$ cat src/rtl/rgb_pwm_fader_if.sv
// rgb_pwm_fader bus: colour targets in, LED pins and status out.
// Parameterised so level widths follow PWM_BITS.
interface rgb_pwm_fader_if #(
  parameter int PWM_BITS = 8
);
  logic [PWM_BITS-1:0] r_i;
  logic [PWM_BITS-1:0] g_i;
  logic [PWM_BITS-1:0] b_i;
  logic                load_i;
  logic                led_r_o;
  logic                led_g_o;
  logic                led_b_o;
  logic                busy_o;
  logic                period_o;

  modport master (
    output r_i,
    output g_i,
    output b_i,
    output load_i,
    input  led_r_o,
    input  led_g_o,
    input  led_b_o,
    input  busy_o,
    input  period_o
  );

  modport slave (
    input  r_i,
    input  g_i,
    input  b_i,
    input  load_i,
    output led_r_o,
    output led_g_o,
    output led_b_o,
    output busy_o,
    output period_o
  );
endinterface

$ cat src/rtl/rgb_pwm_fader.sv
// Three-channel PWM LED driver with linear fading toward loaded targets.
// Levels only move at period boundaries, so pulses are never truncated.
module rgb_pwm_fader #(
  parameter int PWM_BITS     = 8,
  parameter int FADE_PERIODS = 4,
  parameter bit ACTIVE_LOW   = 1'b0
) (
  input  logic           clk_i,
  input  logic           rst_i,
  rgb_pwm_fader_if.slave bus
);

  localparam int FW = (FADE_PERIODS > 1) ? $clog2(FADE_PERIODS) : 1;
  localparam int FL = (FADE_PERIODS > 0) ? FADE_PERIODS - 1 : 0;

  localparam logic [PWM_BITS-1:0] CNT_MAX = '1;
  localparam logic [PWM_BITS-1:0] LVL_ONE = PWM_BITS'(1);
  localparam logic [FW-1:0]       FD_ONE  = FW'(1);
  localparam logic [FW-1:0]       FD_LAST = FW'(FL);
  localparam logic                LED_OFF = ACTIVE_LOW;

  typedef logic [2:0][PWM_BITS-1:0] lvl3_t;

  logic [PWM_BITS-1:0] r_cnt;
  logic [FW-1:0]       r_fade;
  lvl3_t               r_cur;
  lvl3_t               r_tgt;
  logic [2:0]          r_led;
  logic                r_busy;
  logic                r_period;

  lvl3_t               w_in;
  lvl3_t               w_cur_nxt;
  lvl3_t               w_tgt_nxt;
  logic [FW-1:0]       w_fade_nxt;
  logic                w_end;
  logic                w_step;
  logic                w_busy_nxt;

  assign w_in  = {bus.b_i, bus.g_i, bus.r_i};
  assign w_end = (r_cnt == CNT_MAX);

  always_comb begin
    w_fade_nxt = r_fade;
    w_step     = 1'b0;
    if (w_end) begin
      if (FADE_PERIODS == 0) begin
        w_step = 1'b1;
      end else if (r_fade == FD_LAST) begin
        w_fade_nxt = '0;
        w_step     = 1'b1;
      end else begin
        w_fade_nxt = r_fade + FD_ONE;
      end
    end
  end

  // Step compares against the targets held before this edge
  always_comb begin
    w_cur_nxt = r_cur;
    for (int ch = 0; ch < 3; ch++) begin
      if (w_step) begin
        if (FADE_PERIODS == 0) begin
          w_cur_nxt[ch] = r_tgt[ch];
        end else if (r_cur[ch] < r_tgt[ch]) begin
          w_cur_nxt[ch] = r_cur[ch] + LVL_ONE;
        end else if (r_cur[ch] > r_tgt[ch]) begin
          w_cur_nxt[ch] = r_cur[ch] - LVL_ONE;
        end
      end
    end
  end

  always_comb begin
    w_tgt_nxt  = bus.load_i ? w_in : r_tgt;
    w_busy_nxt = (w_cur_nxt != w_tgt_nxt);
  end

  always_ff @(posedge clk_i or posedge rst_i) begin
    if (rst_i) begin
      r_cnt    <= '0;
      r_fade   <= '0;
      r_cur    <= '0;
      r_tgt    <= '0;
      r_led    <= {3{LED_OFF}};
      r_busy   <= 1'b0;
      r_period <= 1'b0;
    end else begin
      r_cnt    <= r_cnt + LVL_ONE;
      r_fade   <= w_fade_nxt;
      r_cur    <= w_cur_nxt;
      r_tgt    <= w_tgt_nxt;
      r_busy   <= w_busy_nxt;
      r_period <= (r_cnt == '0);
      for (int ch = 0; ch < 3; ch++) begin
        r_led[ch] <= (r_cur[ch] > r_cnt) ^ LED_OFF;
      end
    end
  end

  assign bus.led_r_o  = r_led[0];
  assign bus.led_g_o  = r_led[1];
  assign bus.led_b_o  = r_led[2];
  assign bus.busy_o   = r_busy;
  assign bus.period_o = r_period;

endmodule

$ cat src/flat_wrapper.sv
// flat-port wrapper written by rule: the top's interface ports become plain ports
module rgb_pwm_fader_flat 
#(
  parameter int PWM_BITS     = 8,
  parameter int FADE_PERIODS = 4,
  parameter bit ACTIVE_LOW   = 1'b0
)
  (clk_i, rst_i, bus_r_i, bus_g_i, bus_b_i, bus_load_i, bus_led_r_o, bus_led_g_o, bus_led_b_o, bus_busy_o, bus_period_o);
  rgb_pwm_fader_if #(.PWM_BITS(PWM_BITS)) bus_i ();
  input  logic clk_i;
  input  logic rst_i;
  input wire logic [$bits(bus_i.r_i)-1:0] bus_r_i;
  input wire logic [$bits(bus_i.g_i)-1:0] bus_g_i;
  input wire logic [$bits(bus_i.b_i)-1:0] bus_b_i;
  input wire logic [$bits(bus_i.load_i)-1:0] bus_load_i;
  output wire logic [$bits(bus_i.led_r_o)-1:0] bus_led_r_o;
  output wire logic [$bits(bus_i.led_g_o)-1:0] bus_led_g_o;
  output wire logic [$bits(bus_i.led_b_o)-1:0] bus_led_b_o;
  output wire logic [$bits(bus_i.busy_o)-1:0] bus_busy_o;
  output wire logic [$bits(bus_i.period_o)-1:0] bus_period_o;
  assign bus_i.r_i = bus_r_i;
  assign bus_i.g_i = bus_g_i;
  assign bus_i.b_i = bus_b_i;
  assign bus_i.load_i = bus_load_i;
  assign bus_led_r_o = bus_i.led_r_o;
  assign bus_led_g_o = bus_i.led_g_o;
  assign bus_led_b_o = bus_i.led_b_o;
  assign bus_busy_o = bus_i.busy_o;
  assign bus_period_o = bus_i.period_o;
  rgb_pwm_fader #(.PWM_BITS(PWM_BITS), .FADE_PERIODS(FADE_PERIODS), .ACTIVE_LOW(ACTIVE_LOW)) u_core (.clk_i(clk_i), .rst_i(rst_i), .bus(bus_i));
endmodule
$ cat config.mk
export PLATFORM = ihp-sg13g2
export DESIGN_NAME = rgb_pwm_fader_flat
export DESIGN_NICKNAME = d
export VERILOG_FILES = /design/src/rtl/rgb_pwm_fader_if.sv /design/src/rtl/rgb_pwm_fader.sv /design/src/flat_wrapper.sv
export SDC_FILE = /design/constraint.sdc
export NUM_CORES = 1
export LEC_CHECK = 0
export BUFFER_PORTS_ARGS = -buffer_cell sg13g2_buf_1
export CORE_ASPECT_RATIO = 0.75
export CORE_MARGIN = 17
export CORE_UTILIZATION = 45
export CTS_CLUSTER_SIZE = 4
export DETAILED_ROUTE_END_ITERATION = 8
export GPL_TIMING_DRIVEN = 1
export PLACE_DENSITY = 0.69
export SKIP_LAST_GASP = 1
export SLEW_MARGIN = 20
export SYNTH_ARGS = -nofsm -noshare
export SYNTH_HDL_FRONTEND = slang
export SYNTH_SLANG_ARGS = --single-unit
$ cat constraint.sdc
create_clock -name clk_i -period 1.7 [get_ports clk_i]
set_input_delay 0.17 -clock clk_i [delete_from_list [all_inputs] [get_ports clk_i]]
set_output_delay 0.17 -clock clk_i [all_outputs]
set_load 0.005 [all_outputs]
==> results of run 1 <==
-- placed cells by master (no fill, tap or decap), drive strengths merged --
| cell | synthesis | final |
|---|---|---|
| buf | 43 | 276 |
| dfrbpq | 63 | 63 |
| xnor2 | 62 | 62 |
| nand2 | 42 | 42 |
| o21ai | 41 | 41 |
| inv | 40 | 41 |
| a21oi | 33 | 33 |
| nor2 | 26 | 26 |
| mux2 | 23 | 23 |
| nor4 | 18 | 18 |
| nand3 | 17 | 17 |
| xor2 | 16 | 16 |
| nand4 | 16 | 16 |
| nand2b | 16 | 16 |
| a22oi | 16 | 16 |
| nor3 | 15 | 15 |
| nor2b | 13 | 13 |
| a21o | 13 | 13 |
| a221oi | 9 | 9 |
| and2 | 8 | 8 |
| and4 | 8 | 8 |
| or2 | 6 | 6 |
| or4 | 5 | 5 |
| or3 | 3 | 3 |
| nand3b | 3 | 3 |
| and3 | 1 | 1 |
-- worst max-delay path, delay by kind of cell (launching register included) --
kind	cells	cell delay, ns
AND/OR/NAND/NOR	4	0.62
AO/OA/AOI/OAI	4	0.47
XOR/XNOR	3	0.43
flip-flops	1	0.21
buffers and inverters	1	0.10
-- layer usage --
layer	vias up	GRT usage	part of all wire
Metal2	2189	0.2121	0.49
Metal3	190	0.1535	0.46
Metal4	4	0.001506	0.048
Metal1	2445	-	-
Metal5	-	0	0.0017
-- stage by stage --
step / setup WS (ns) / util / cells / setup TNS, ns
after floorplan: -0.07879 / - / 556 / -0.07879
after global placement: -0.2458 / 0.5383 / 737 / -0.2458
after detailed placement: -0.3250 / 0.5383 / 737 / -0.3250
after CTS: -0.2313 / 0.5951 / 784 / -0.4548
after global routing: -0.3810 / 0.6002 / 790 / -0.7407
final: -0.2677 / 0.6002 / 790 / -0.4984
-- power by group through the flow --
stage          combinational, mW  clock (mW)  sequential [mW]
6_report                   0.316        1.95             2.08
4_1_cts                    0.312        1.97             2.07
3_3_place_gp               0.297           0             2.08
5_1_grt                    0.351        2.04             2.08
2_1_floorplan              0.180           0             2.09
3_5_place_dp               0.302           0             2.09
-- cell type report --
type	count	share of cell area
multi-input cells	410	0.4339
repair buffers	259	0.1839
clock inverters	1	0.0005095
flip-flops and latches	63	0.2909
inverters	40	0.02055
clock buffers	17	0.07014
-- cells by family (layout without fill, tap and decap cells) --
family	Yosys count	in the layout
and+or+nand+nor	197	197
DFF	63	63
buffers and inverters	83	317
xor gates and xnor gates	78	78
muxes	23	23
AOI/OAI and AO/OA	112	112
-- how the worst max path moves through the flow --
stage / slack [ns] / endpoint / cells after the start / from
after floorplan: -0.08 / u_core.bus.busy_o / 12 / u_core.r_cur[21]
after detailed placement: -0.32 / u_core.bus.busy_o / 12 / u_core.r_tgt[2]
after global placement: -0.25 / u_core.bus.busy_o / 11 / u_core.r_cnt[3]
after global routing: -0.38 / u_core.bus.busy_o / 12 / u_core.r_cur[3]
after CTS: -0.23 / u_core.bus.busy_o / 11 / u_core.r_cur[3]
final: -0.27 / u_core.bus.busy_o / 12 / u_core.r_cur[3]
-- cell usage after synthesis (all sizes together), types with 13 or more instances --
| cell | instances | area, µm² |
|---|---|---|
| nor2 | 26 | 192.3 |
| mux2 | 23 | 417.3 |
| a21oi | 33 | 299.4 |
| xnor2 | 62 | 899.9 |
| nand2b | 16 | 145.2 |
| a22oi | 16 | 173.6 |
| buf | 43 | 460.9 |
| xor2 | 16 | 232.2 |
| dfrbpq | 63 | 3086 |
| nor4 | 18 | 239.5 |
| nor2b | 13 | 117.9 |
| a21o | 13 | 165.1 |
| nand2 | 42 | 308.4 |
| o21ai | 41 | 372.0 |
| nand3 | 17 | 154.2 |
| inv | 40 | 219.5 |
| nand4 | 16 | 174.2 |
| nor3 | 15 | 150.6 |
-- timing repair --
action	4_1_cts	5_1_grt
setup endpoints to repair	1	3
gates resized for setup	15	13
pin swaps	25	21
setup buffers	29	7
-- state kept, by name (all words and copies together) (netlist names) --
| register | count |
|---|---|
| u_core.r_led | 3 |
| u_core.r_cnt | 8 |
| u_core.r_tgt | 24 |
| u_core.bus.busy_o | 1 |
| u_core.r_cur | 24 |
| u_core.r_fade | 2 |
| u_core.bus.period_o | 1 |
==> results.py, run 1 <==
metrics = {
    "cells_and_area": {
        "drive_gt1_frac": 0.08861,
        "seqCellArea_um2": 3108,
        "fillers": 973,
        "area_growth_syn_to_layout_pct": 28.03,
        "diodes": 0,
        "fin_area_um2": 10680,
        "multi_input_area_um2": 4636,
        "layout.nets": 818,
    },
    "place": {
        "port_buffers": 31,
        "dpl_cell_area_um2": 9582,
        "hpwl_um": 14950,
        "place_congestion": 0.4901,
    },
    "power_and_ir_drop": {
        "p_seq_frac": 0.478,
        "switchingPower_mw": 0.7388,
        "finalPower_mw": 4.344,
        "ir_drop_v": 0.01003,
        "internal_power_mw": 3.605,
        "switching_share": 0.1701,
        "cellPowerDensity_nw_per_um2": 406.6,
        "p_clk_frac": 0.449,
        "combPwrFrac": 0.073,
        "p_leak_nw": 506.4,
    },
    "sta": {
        "fin_skew_ns": 0.004137,
        "setup_viol": 2,
        "fin_ws_ns": -0.2677,
        "maxSlewViolCount": 0,
        "hold_viol": 0,
        "drv_fanout": 1,
        "relSlewSlack": 0.9054,
        "holdWs_ns": 0.08298,
        "worst_pin_slew_ns": 0.2373,
        "fin_crit_sh": 1.157,
        "rsz0062_at_grt": "true",
        "finalCriticalPeriod_ns": 1.968,
        "max_freq_mhz": 508.2,
    },
    "global_route": {
        "grt_start_max_net_pins": 17,
        "grt_pass1_vias": 4861,
        "grt_pass1_wl_um": 31130,
        "grt-ovfl-total": 0,
        "antenna_found_initial": 0,
        "grtUsageTotal": 0.09037,
    },
    "floorplan": {
        "die_w_um": 191.2,
        "core-area_um2": 17800,
        "dieArea_um2": 29060,
        "ios": 32,
        "n_tap_cell": 0,
        "start_util": 0.4688,
        "fp-row-count": 30,
        "die_y_um": 151.9,
    },
    "route": {
        "wirelength_um": 19150,
        "drt_iter0_drc": 318,
        "wl_metal4_um": 921,
        "wire_per_inst_um": 24.24,
        "via_per_inst": 6.111,
        "first_pass_iters": 5,
        "post-route-drc-count": 0,
        "antenna_left": 0,
        "wl_metal3_um": 8863,
        "vias": 4828,
        "wl_metal2_um": 9329,
    },
    "clocking": {
        "h-tree-depth": 4,
        "cts.clk_slew.worst_paths_ns": 0.03,
        "clk_path_buf_depth": 2,
        "cts-hold-fix-buffers": 0,
        "root_buffer": "buf_8",
        "numCtsBuffers": 17,
        "cts_tree": "done",
        "clk_latency_ns": 0.29,
        "cts.sinks": 63,
    },
    "synthesis": {
        "syn_nets": 583,
        "synth_cells": 556,
        "ys_seq_elements": 63,
        "synth_comb_area_leader": "simple AND/OR/NAND/NOR gates",
        "yosys.area_share.xor_xnor": 0.1357,
        "syn_area_um2": 8344,
        "synth-simple-area-share": 0.2262,
        "yosysUniqueCellTypes": 35,
        "synth-compound-area-share": 0.1367,
        "ys_seq_area_frac": 0.3699,
        "muxShareOfSynthArea": 0.05001,
        "ys_warn_count": 1,
        "avgSynthCellArea_um2": 15.01,
        "synthFlopType": "dfrbpq_1",
    },
    "outcome": {
        "failed_checks": "max-fanout violations, negative setup slack",
        "outcome": "finished with violations",
    },
    "critical_path": {
        "cp_slowest_cell": "dfrbpq_2",
        "cp.required_ns": 1.85,
        "cp_max_fo": 6,
        "start_kind": "flop",
        "reg2reg_from": "u_core.r_cur[3]",
        "r2r_setup_slack_ns": -0.27,
        "cp_data_arrival_time_ns": 2.12,
        "r2r-end": "u_core.bus.busy_o",
        "ff2ff_path_depth": 12,
        "critPathKind": "reg -> reg",
        "crit_path_max_incr_delay_ns": 0.21,
        "endpoint_kind": "flop",
        "cp_cell_sequence": "xor2_1, nor4_2, o21ai_1, buf_4, a21o_2, a21o_1, a22oi_1, xnor2_1, xnor2_1, nand4_1, nor3_2, nand4_1",
    },
    "min_path": {
        "hp-start": "bus_g_i[6]",
        "min_to": "u_core.r_tgt[14]",
        "hold_depth": 3,
        "hp-class": "in -> reg",
    },
    "run": {
        "maxCapViolations": 0,
    },
}
Note: power is estimated with default switching activity, not from simulation.
==> inputs of run 2 (changes only) <==
Settings changed: ABC_AREA from default to 1, PLACE_DENSITY 0.69 to 0.67.
Clock period 1.7 ns to 2.3 ns, I/O delays scaled along.
==> results.py, run 2 <==
metrics = {
    "floorplan": {
        "start_util": 0.4685,
        "n_tap_cell": 0,
        "dieArea_um2": 28900,
        "ios": 32,
        "die_w_um": 190.7,
        "core-area_um2": 17690,
        "die_y_um": 151.5,
        "fp-row-count": 30,
    },
    "sta": {
        "final.setup.tns_ns": 0,
        "rsz0062_at_grt": "false",
        "setup_viol": 0,
        "max_freq_mhz": 475.5,
        "relSlewSlack": 0.8827,
        "finalCriticalPeriod_ns": 2.103,
        "fin_crit_sh": 0.9143,
        "fin_skew_ns": 0.004665,
        "drv_fanout": 1,
        "fin_ws_ns": 0.1971,
        "hold_viol": 0,
        "maxSlewViolCount": 0,
        "holdWs_ns": 0.1531,
        "worst_pin_slew_ns": 0.2942,
    },
    "cells_and_area": {
        "layout_common_cells": "nand2_1, nor2_1, nand3_1",
        "multi_input_area_um2": 4405,
        "largestRegisters": "u_core.r_cur x24, u_core.r_tgt x24, u_core.r_cnt x8",
        "drive_gt1_frac": 0.08505,
        "layout_commonest_cell": "nand2_1",
        "fin_area_um2": 9181,
        "seqCellArea_um2": 3090,
        "fillers": 1072,
        "diodes": 0,
        "layout.nets": 757,
        "area_growth_syn_to_layout_pct": 10.77,
    },
    "critical_path": {
        "critPathKind": "reg -> reg",
        "r2r-end": "u_core.bus.busy_o",
        "cp_cell_sequence": "nand2_2, nor2_2, nand2_2, nor2_2, nand3_1, nor3_2, buf_1, buf_1, buf_1, nand3_1, nand2_1, nand2_1, xnor2_1, a21oi_1, nand2_1, nor2_1, nand2_1, nor2_1, nand2_2",
        "endpoint_kind": "flop",
        "r2r_setup_slack_ns": 0.20,
        "cp.required_ns": 2.47,
        "crit_path_max_incr_delay_ns": 0.21,
        "reg2reg_from": "u_core.r_cnt[1]",
        "startpoint": "u_core.r_cnt[1]",
        "cp_common_cell": "nand2_1",
        "cp_max_fo": 6,
        "cp_slowest_cell": "dfrbpq_2",
        "critPathCapture": "u_core.bus.busy_o",
        "cp_data_arrival_time_ns": 2.28,
        "start_kind": "flop",
        "ff2ff_path_depth": 19,
    },
    "clocking": {
        "cts.sinks": 63,
        "cts.clk_slew.worst_paths_ns": 0.03,
        "cts-hold-fix-buffers": 0,
        "clk_path_buf_depth": 2,
        "cts_tree": "done",
        "h-tree-depth": 4,
        "clk_latency_ns": 0.29,
        "root_buffer": "buf_8",
        "numCtsBuffers": 17,
    },
    "synthesis": {
        "muxShareOfSynthArea": 0.002189,
        "ys_top_cells_by_count": "nand2_1, nor2_1, nand3_1",
        "ys_seq_elements": 63,
        "synthFlopType": "dfrbpq_1",
        "yosys.area_share.xor_xnor": 0.04729,
        "ys_warn_count": 1,
        "synthTopCellsByArea": "dfrbpq_1, nand2_1, nand3_1, nor2_1, inv_1",
        "synth-compound-area-share": 0.06385,
        "synth.most_common_cell": "nand2_1",
        "synth_cells": 673,
        "yosys.area.top_type": "dfrbpq_1",
        "syn_nets": 700,
        "synth_top_cell_area_share": 0.3724,
        "syn_area_um2": 8288,
        "synth_comb_area_leader": "simple AND/OR/NAND/NOR gates",
        "yosysUniqueCellTypes": 30,
        "synth-simple-area-share": 0.4175,
        "avgSynthCellArea_um2": 12.32,
        "ys_seq_area_frac": 0.3724,
    },
    "route": {
        "wirelength_um": 15260,
        "wl_metal2_um": 7613,
        "wl_metal3_um": 6971,
        "wl_metal4_um": 658,
        "vias": 4295,
        "antenna_left": 0,
        "drt_iter0_drc": 272,
        "first_pass_iters": 4,
        "wire_per_inst_um": 20.93,
        "post-route-drc-count": 0,
        "via_per_inst": 5.892,
    },
    "global_route": {
        "grtUsageTotal": 0.07412,
        "grt_start_max_net_pins": 17,
        "grt_pass1_vias": 4231,
        "grt-ovfl-total": 0,
        "antenna_found_initial": 0,
        "grt_pass1_wl_um": 25460,
    },
    "place": {
        "dpl_cell_area_um2": 8393,
        "port_buffers": 31,
        "place_congestion": 0.4607,
        "hpwl_um": 12240,
        "post-place-ws_ns": 0.06803,
    },
    "min_path": {
        "hp-class": "in -> reg",
        "hp-start": "bus_b_i[6]",
    },
    "power_and_ir_drop": {
        "ir_drop_v": 0.007074,
        "finalPower_mw": 3.124,
        "p_leak_nw": 573.0,
        "cellPowerDensity_nw_per_um2": 340.2,
    },
    "outcome": {
        "failed_checks": "max-fanout violations",
        "outcome": "finished with violations",
    },
    "run": {
        "maxCapViolations": 0,
    },
}
-- run 2: where the power goes --
group | total (mW) | internal [mW] | switching, mW
Combinational | 0.167 | 0.0672 | 0.0994
Clock | 1.44 | 1.04 | 0.396
Sequential | 1.52 | 1.51 | 0.0155
Total | 3.12 | 2.61 | 0.511
-- run 2: cells by family (layout without fill, tap and decap cells) --
logic type / after synthesis / in the layout
and+or+nand+nor: 425 / 425
buffers and inverters: 104 / 160
DFF: 63 / 63
AOI/OAI and AO/OA: 53 / 53
xor gates and xnor gates: 27 / 27
muxes: 1 / 1
-- run 2: how the worst min path moves through the flow --
stage                                   to  slack (ns)  cells past startpoint
after CTS                 u_core.r_tgt[22]        0.14                      3
after detailed placement  u_core.r_fade[1]        0.29                      2
final                     u_core.r_tgt[22]        0.15                      3
after global placement    u_core.r_fade[0]        0.29                      1
after global routing      u_core.r_tgt[22]        0.14                      3
after floorplan           u_core.r_fade[1]        0.26                      2
-- run 2: critical path, delay by kind of cell (launching register included) --
kind	cells	cell delay, ns
simple gates	14	1.20
flops	1	0.21
xor+xnor	1	0.10
compound gates	1	0.07
buf+inv	3	0.39
-- run 2: final cells by class --
type	count	share of cell area
inverter	80	0.05079
clock buffer	17	0.08162
clock inverter	1	0.0005929
multi-input combinational	506	0.4798
timing repair buffer	62	0.05059
sequential	63	0.3366
-- run 2: metrics by stage --
step / cells / utilization
5_1_grt: 729 / 0.5190
6_report: 729 / 0.5190
2_1_floorplan: 673 / -
4_1_cts: 727 / 0.5171
3_5_place_dp: 709 / 0.4745
3_3_place_gp: 709 / 0.4745
-- run 2: what timing repair did --
action	4_1_cts	5_1_grt
setup buffers	0	2
setup endpoints to repair	0	1
resized for setup	0	6
-- run 2: per-layer routing --
layer | GRT usage | share of wire
Metal3 | 0.1265 | 0.46
Metal4 | 0.0006067 | 0.043
Metal2 | 0.1740 | 0.50
Metal5 | 0 | 0.00079
==> inputs of run 3 (changes only) <==
Settings changed: CORE_ASPECT_RATIO 0.75 to 0.8.
==> results.py, run 3 (synthesis gave the netlist of run 2 again) <==
metrics = {
    "cells_and_area": {
        "drive_gt1_frac": 0.08299,
        "layout_common_cells": "nand2_1, nor2_1, nand3_1",
        "fin_util": 0.5207,
        "layout.nets": 763,
        "diodes": 0,
        "largestRegisters": "u_core.r_cur x24, u_core.r_tgt x24, u_core.r_cnt x8",
        "fin_area_um2": 9226,
        "fillers": 1084,
        "seqCellArea_um2": 3088,
        "layout_commonest_cell": "nand2_1",
        "area_growth_syn_to_layout_pct": 11.32,
        "multi_input_area_um2": 4413,
    },
    "route": {
        "via_per_inst": 5.795,
        "post-route-drc-count": 0,
        "wirelength_um": 15480,
        "wl_metal3_um": 6581,
        "antenna_left": 0,
        "wire_per_inst_um": 21.06,
        "wl_metal4_um": 414,
        "drt_iter0_drc": 302,
        "vias": 4259,
        "first_pass_iters": 5,
        "wl_metal2_um": 8438,
    },
    "critical_path": {
        "cp.required_ns": 2.47,
        "cp_max_fo": 8,
        "cp_data_arrival_time_ns": 2.28,
        "cp_common_cell": "nand2_1",
        "path_buf_inv": 3,
        "start_kind": "flop",
        "cp_slowest_cell": "dfrbpq_1",
        "cp_cell_sequence": "nand2_2, nor2_2, nand2_2, nor2_2, nand3_1, nor3_2, buf_4, buf_1, buf_2, nand2_1, nand2_1, nand3_1, nand2_1, nand2_1, a21oi_1, nand3_1, nor2_2, nand2_2",
        "r2r_setup_slack_ns": 0.19,
        "endpoint_kind": "flop",
        "cpLargestDelayFamily": "simple AND/OR/NAND/NOR gates",
        "critPathKind": "reg -> reg",
        "crit_path_max_incr_delay_ns": 0.24,
    },
    "floorplan": {
        "die_w_um": 185.7,
        "dieArea_um2": 28860,
        "start_util": 0.4678,
        "core-area_um2": 17720,
        "n_tap_cell": 0,
        "fp-row-count": 31,
        "die_y_um": 155.4,
        "ios": 32,
    },
    "sta": {
        "setup_viol": 0,
        "drv_fanout": 1,
        "fin_ws_ns": 0.1897,
        "finalCriticalPeriod_ns": 2.110,
        "fin_skew_ns": 0.003618,
        "hold_viol": 0,
        "relSlewSlack": 0.8862,
        "max_freq_mhz": 473.9,
        "fin_crit_sh": 0.9175,
        "maxSlewViolCount": 0,
        "worst_pin_slew_ns": 0.2852,
    },
    "clocking": {
        "numCtsBuffers": 17,
        "cts.clk_slew.worst_paths_ns": 0.03,
        "clk_path_buf_depth": 2,
        "cts_tree": "done",
        "cts.sinks": 63,
        "h-tree-depth": 4,
        "clk_latency_ns": 0.29,
        "root_buffer": "buf_8",
        "cts-hold-fix-buffers": 0,
    },
    "place": {
        "port_buffers": 31,
        "dpl_cell_area_um2": 8412,
        "place_congestion": 0.4567,
        "hpwl_um": 12490,
        "post-place-ws_ns": 0.07329,
    },
    "global_route": {
        "grt-ovfl-total": 0,
        "grt_pass1_vias": 4301,
        "grt_start_max_net_pins": 17,
        "grt_pass1_wl_um": 25660,
        "grtUsageTotal": 0.07664,
        "antenna_found_initial": 0,
    },
    "outcome": {
        "failed_checks": "max-fanout violations",
        "outcome": "finished with violations",
    },
    "min_path": {
        "hp-class": "in -> reg",
    },
    "power_and_ir_drop": {
        "cellPowerDensity_nw_per_um2": 340.6,
        "p_leak_nw": 567.6,
        "ir_drop_v": 0.01036,
    },
    "run": {
        "maxCapViolations": 0,
    },
}
[run 3: cell count changes in the layout (fill, tap and decap cells not counted)]
cell,previous run,this run
nand2_1,187,186
dfrbpq_1,61,62
nand2_2,12,13
dfrbpq_2,2,1
nor2_2,8,9
buf_2,4,2
nor2_1,79,78
buf_1,57,65
[run 3: worst min-delay path: cells and delay by family]
family / cells / cell delay (ns)
and+or+nand+nor: 1 / 0.03
AOI/OAI and AO/OA: 1 / 0.07
buffers and inverters: 1 / 0.05
[run 3: final timing paths]
kind / startpoint / endpoint / depth (start not counted)
worst max-delay path: u_core.r_cnt[1] / u_core.bus.busy_o / 18
worst min-delay path: bus_b_i[6] / u_core.r_tgt[22] / 3
worst max register to register: u_core.r_cnt[1] / u_core.bus.busy_o / 18
worst min register to register: u_core.r_fade[0] / u_core.r_fade[0] / 1
max in group asynchronous: rst_i / u_core.r_tgt[8] / 4
min in group asynchronous: rst_i / u_core.r_fade[0] / 2
[run 3: timing repair]
action	CTS	global route
endpoints found under the setup margin	0	1
resized for setup	0	6
setup buffers	0	5
[run 3: where the power goes]
part	internal, mW	total, mW	switching (mW)
Clock	1.04	1.45	0.411
Combinational	0.0676	0.168	0.101
Sequential	1.51	1.52	0.0165
Total	2.61	3.14	0.529
[run 3: metrics by stage]
stage	hold slack [ns]	total power [mW]	TNS, ns	instances
after global routing	0.1254	3.243	-0.0007676	735
after global placement	0.2723	1.697	0	712
after floorplan	0.2618	1.652	0	673
after CTS	0.1299	3.164	0	730
after detailed placement	0.2876	1.701	0	712
final	0.1434	3.142	0	735
[run 3: cell type report]
cell class                 instances  share of cell area
clock buffer                      17             0.08122
clock inverter                     1           0.0005900
inverter                          80             0.05054
multi-input combinational        506              0.4783
sequential                        63              0.3347
timing repair buffer              68             0.05467
[run 3: metal layers]
metal / part of all wire / global-route usage / vias to the layer above
Metal2: 0.55 / 0.1909 / 1875
Metal1: - / - / 2292
Metal5: 0.0026 / 0 / -
Metal4: 0.027 / 0 / 2
Metal3: 0.43 / 0.1228 / 90
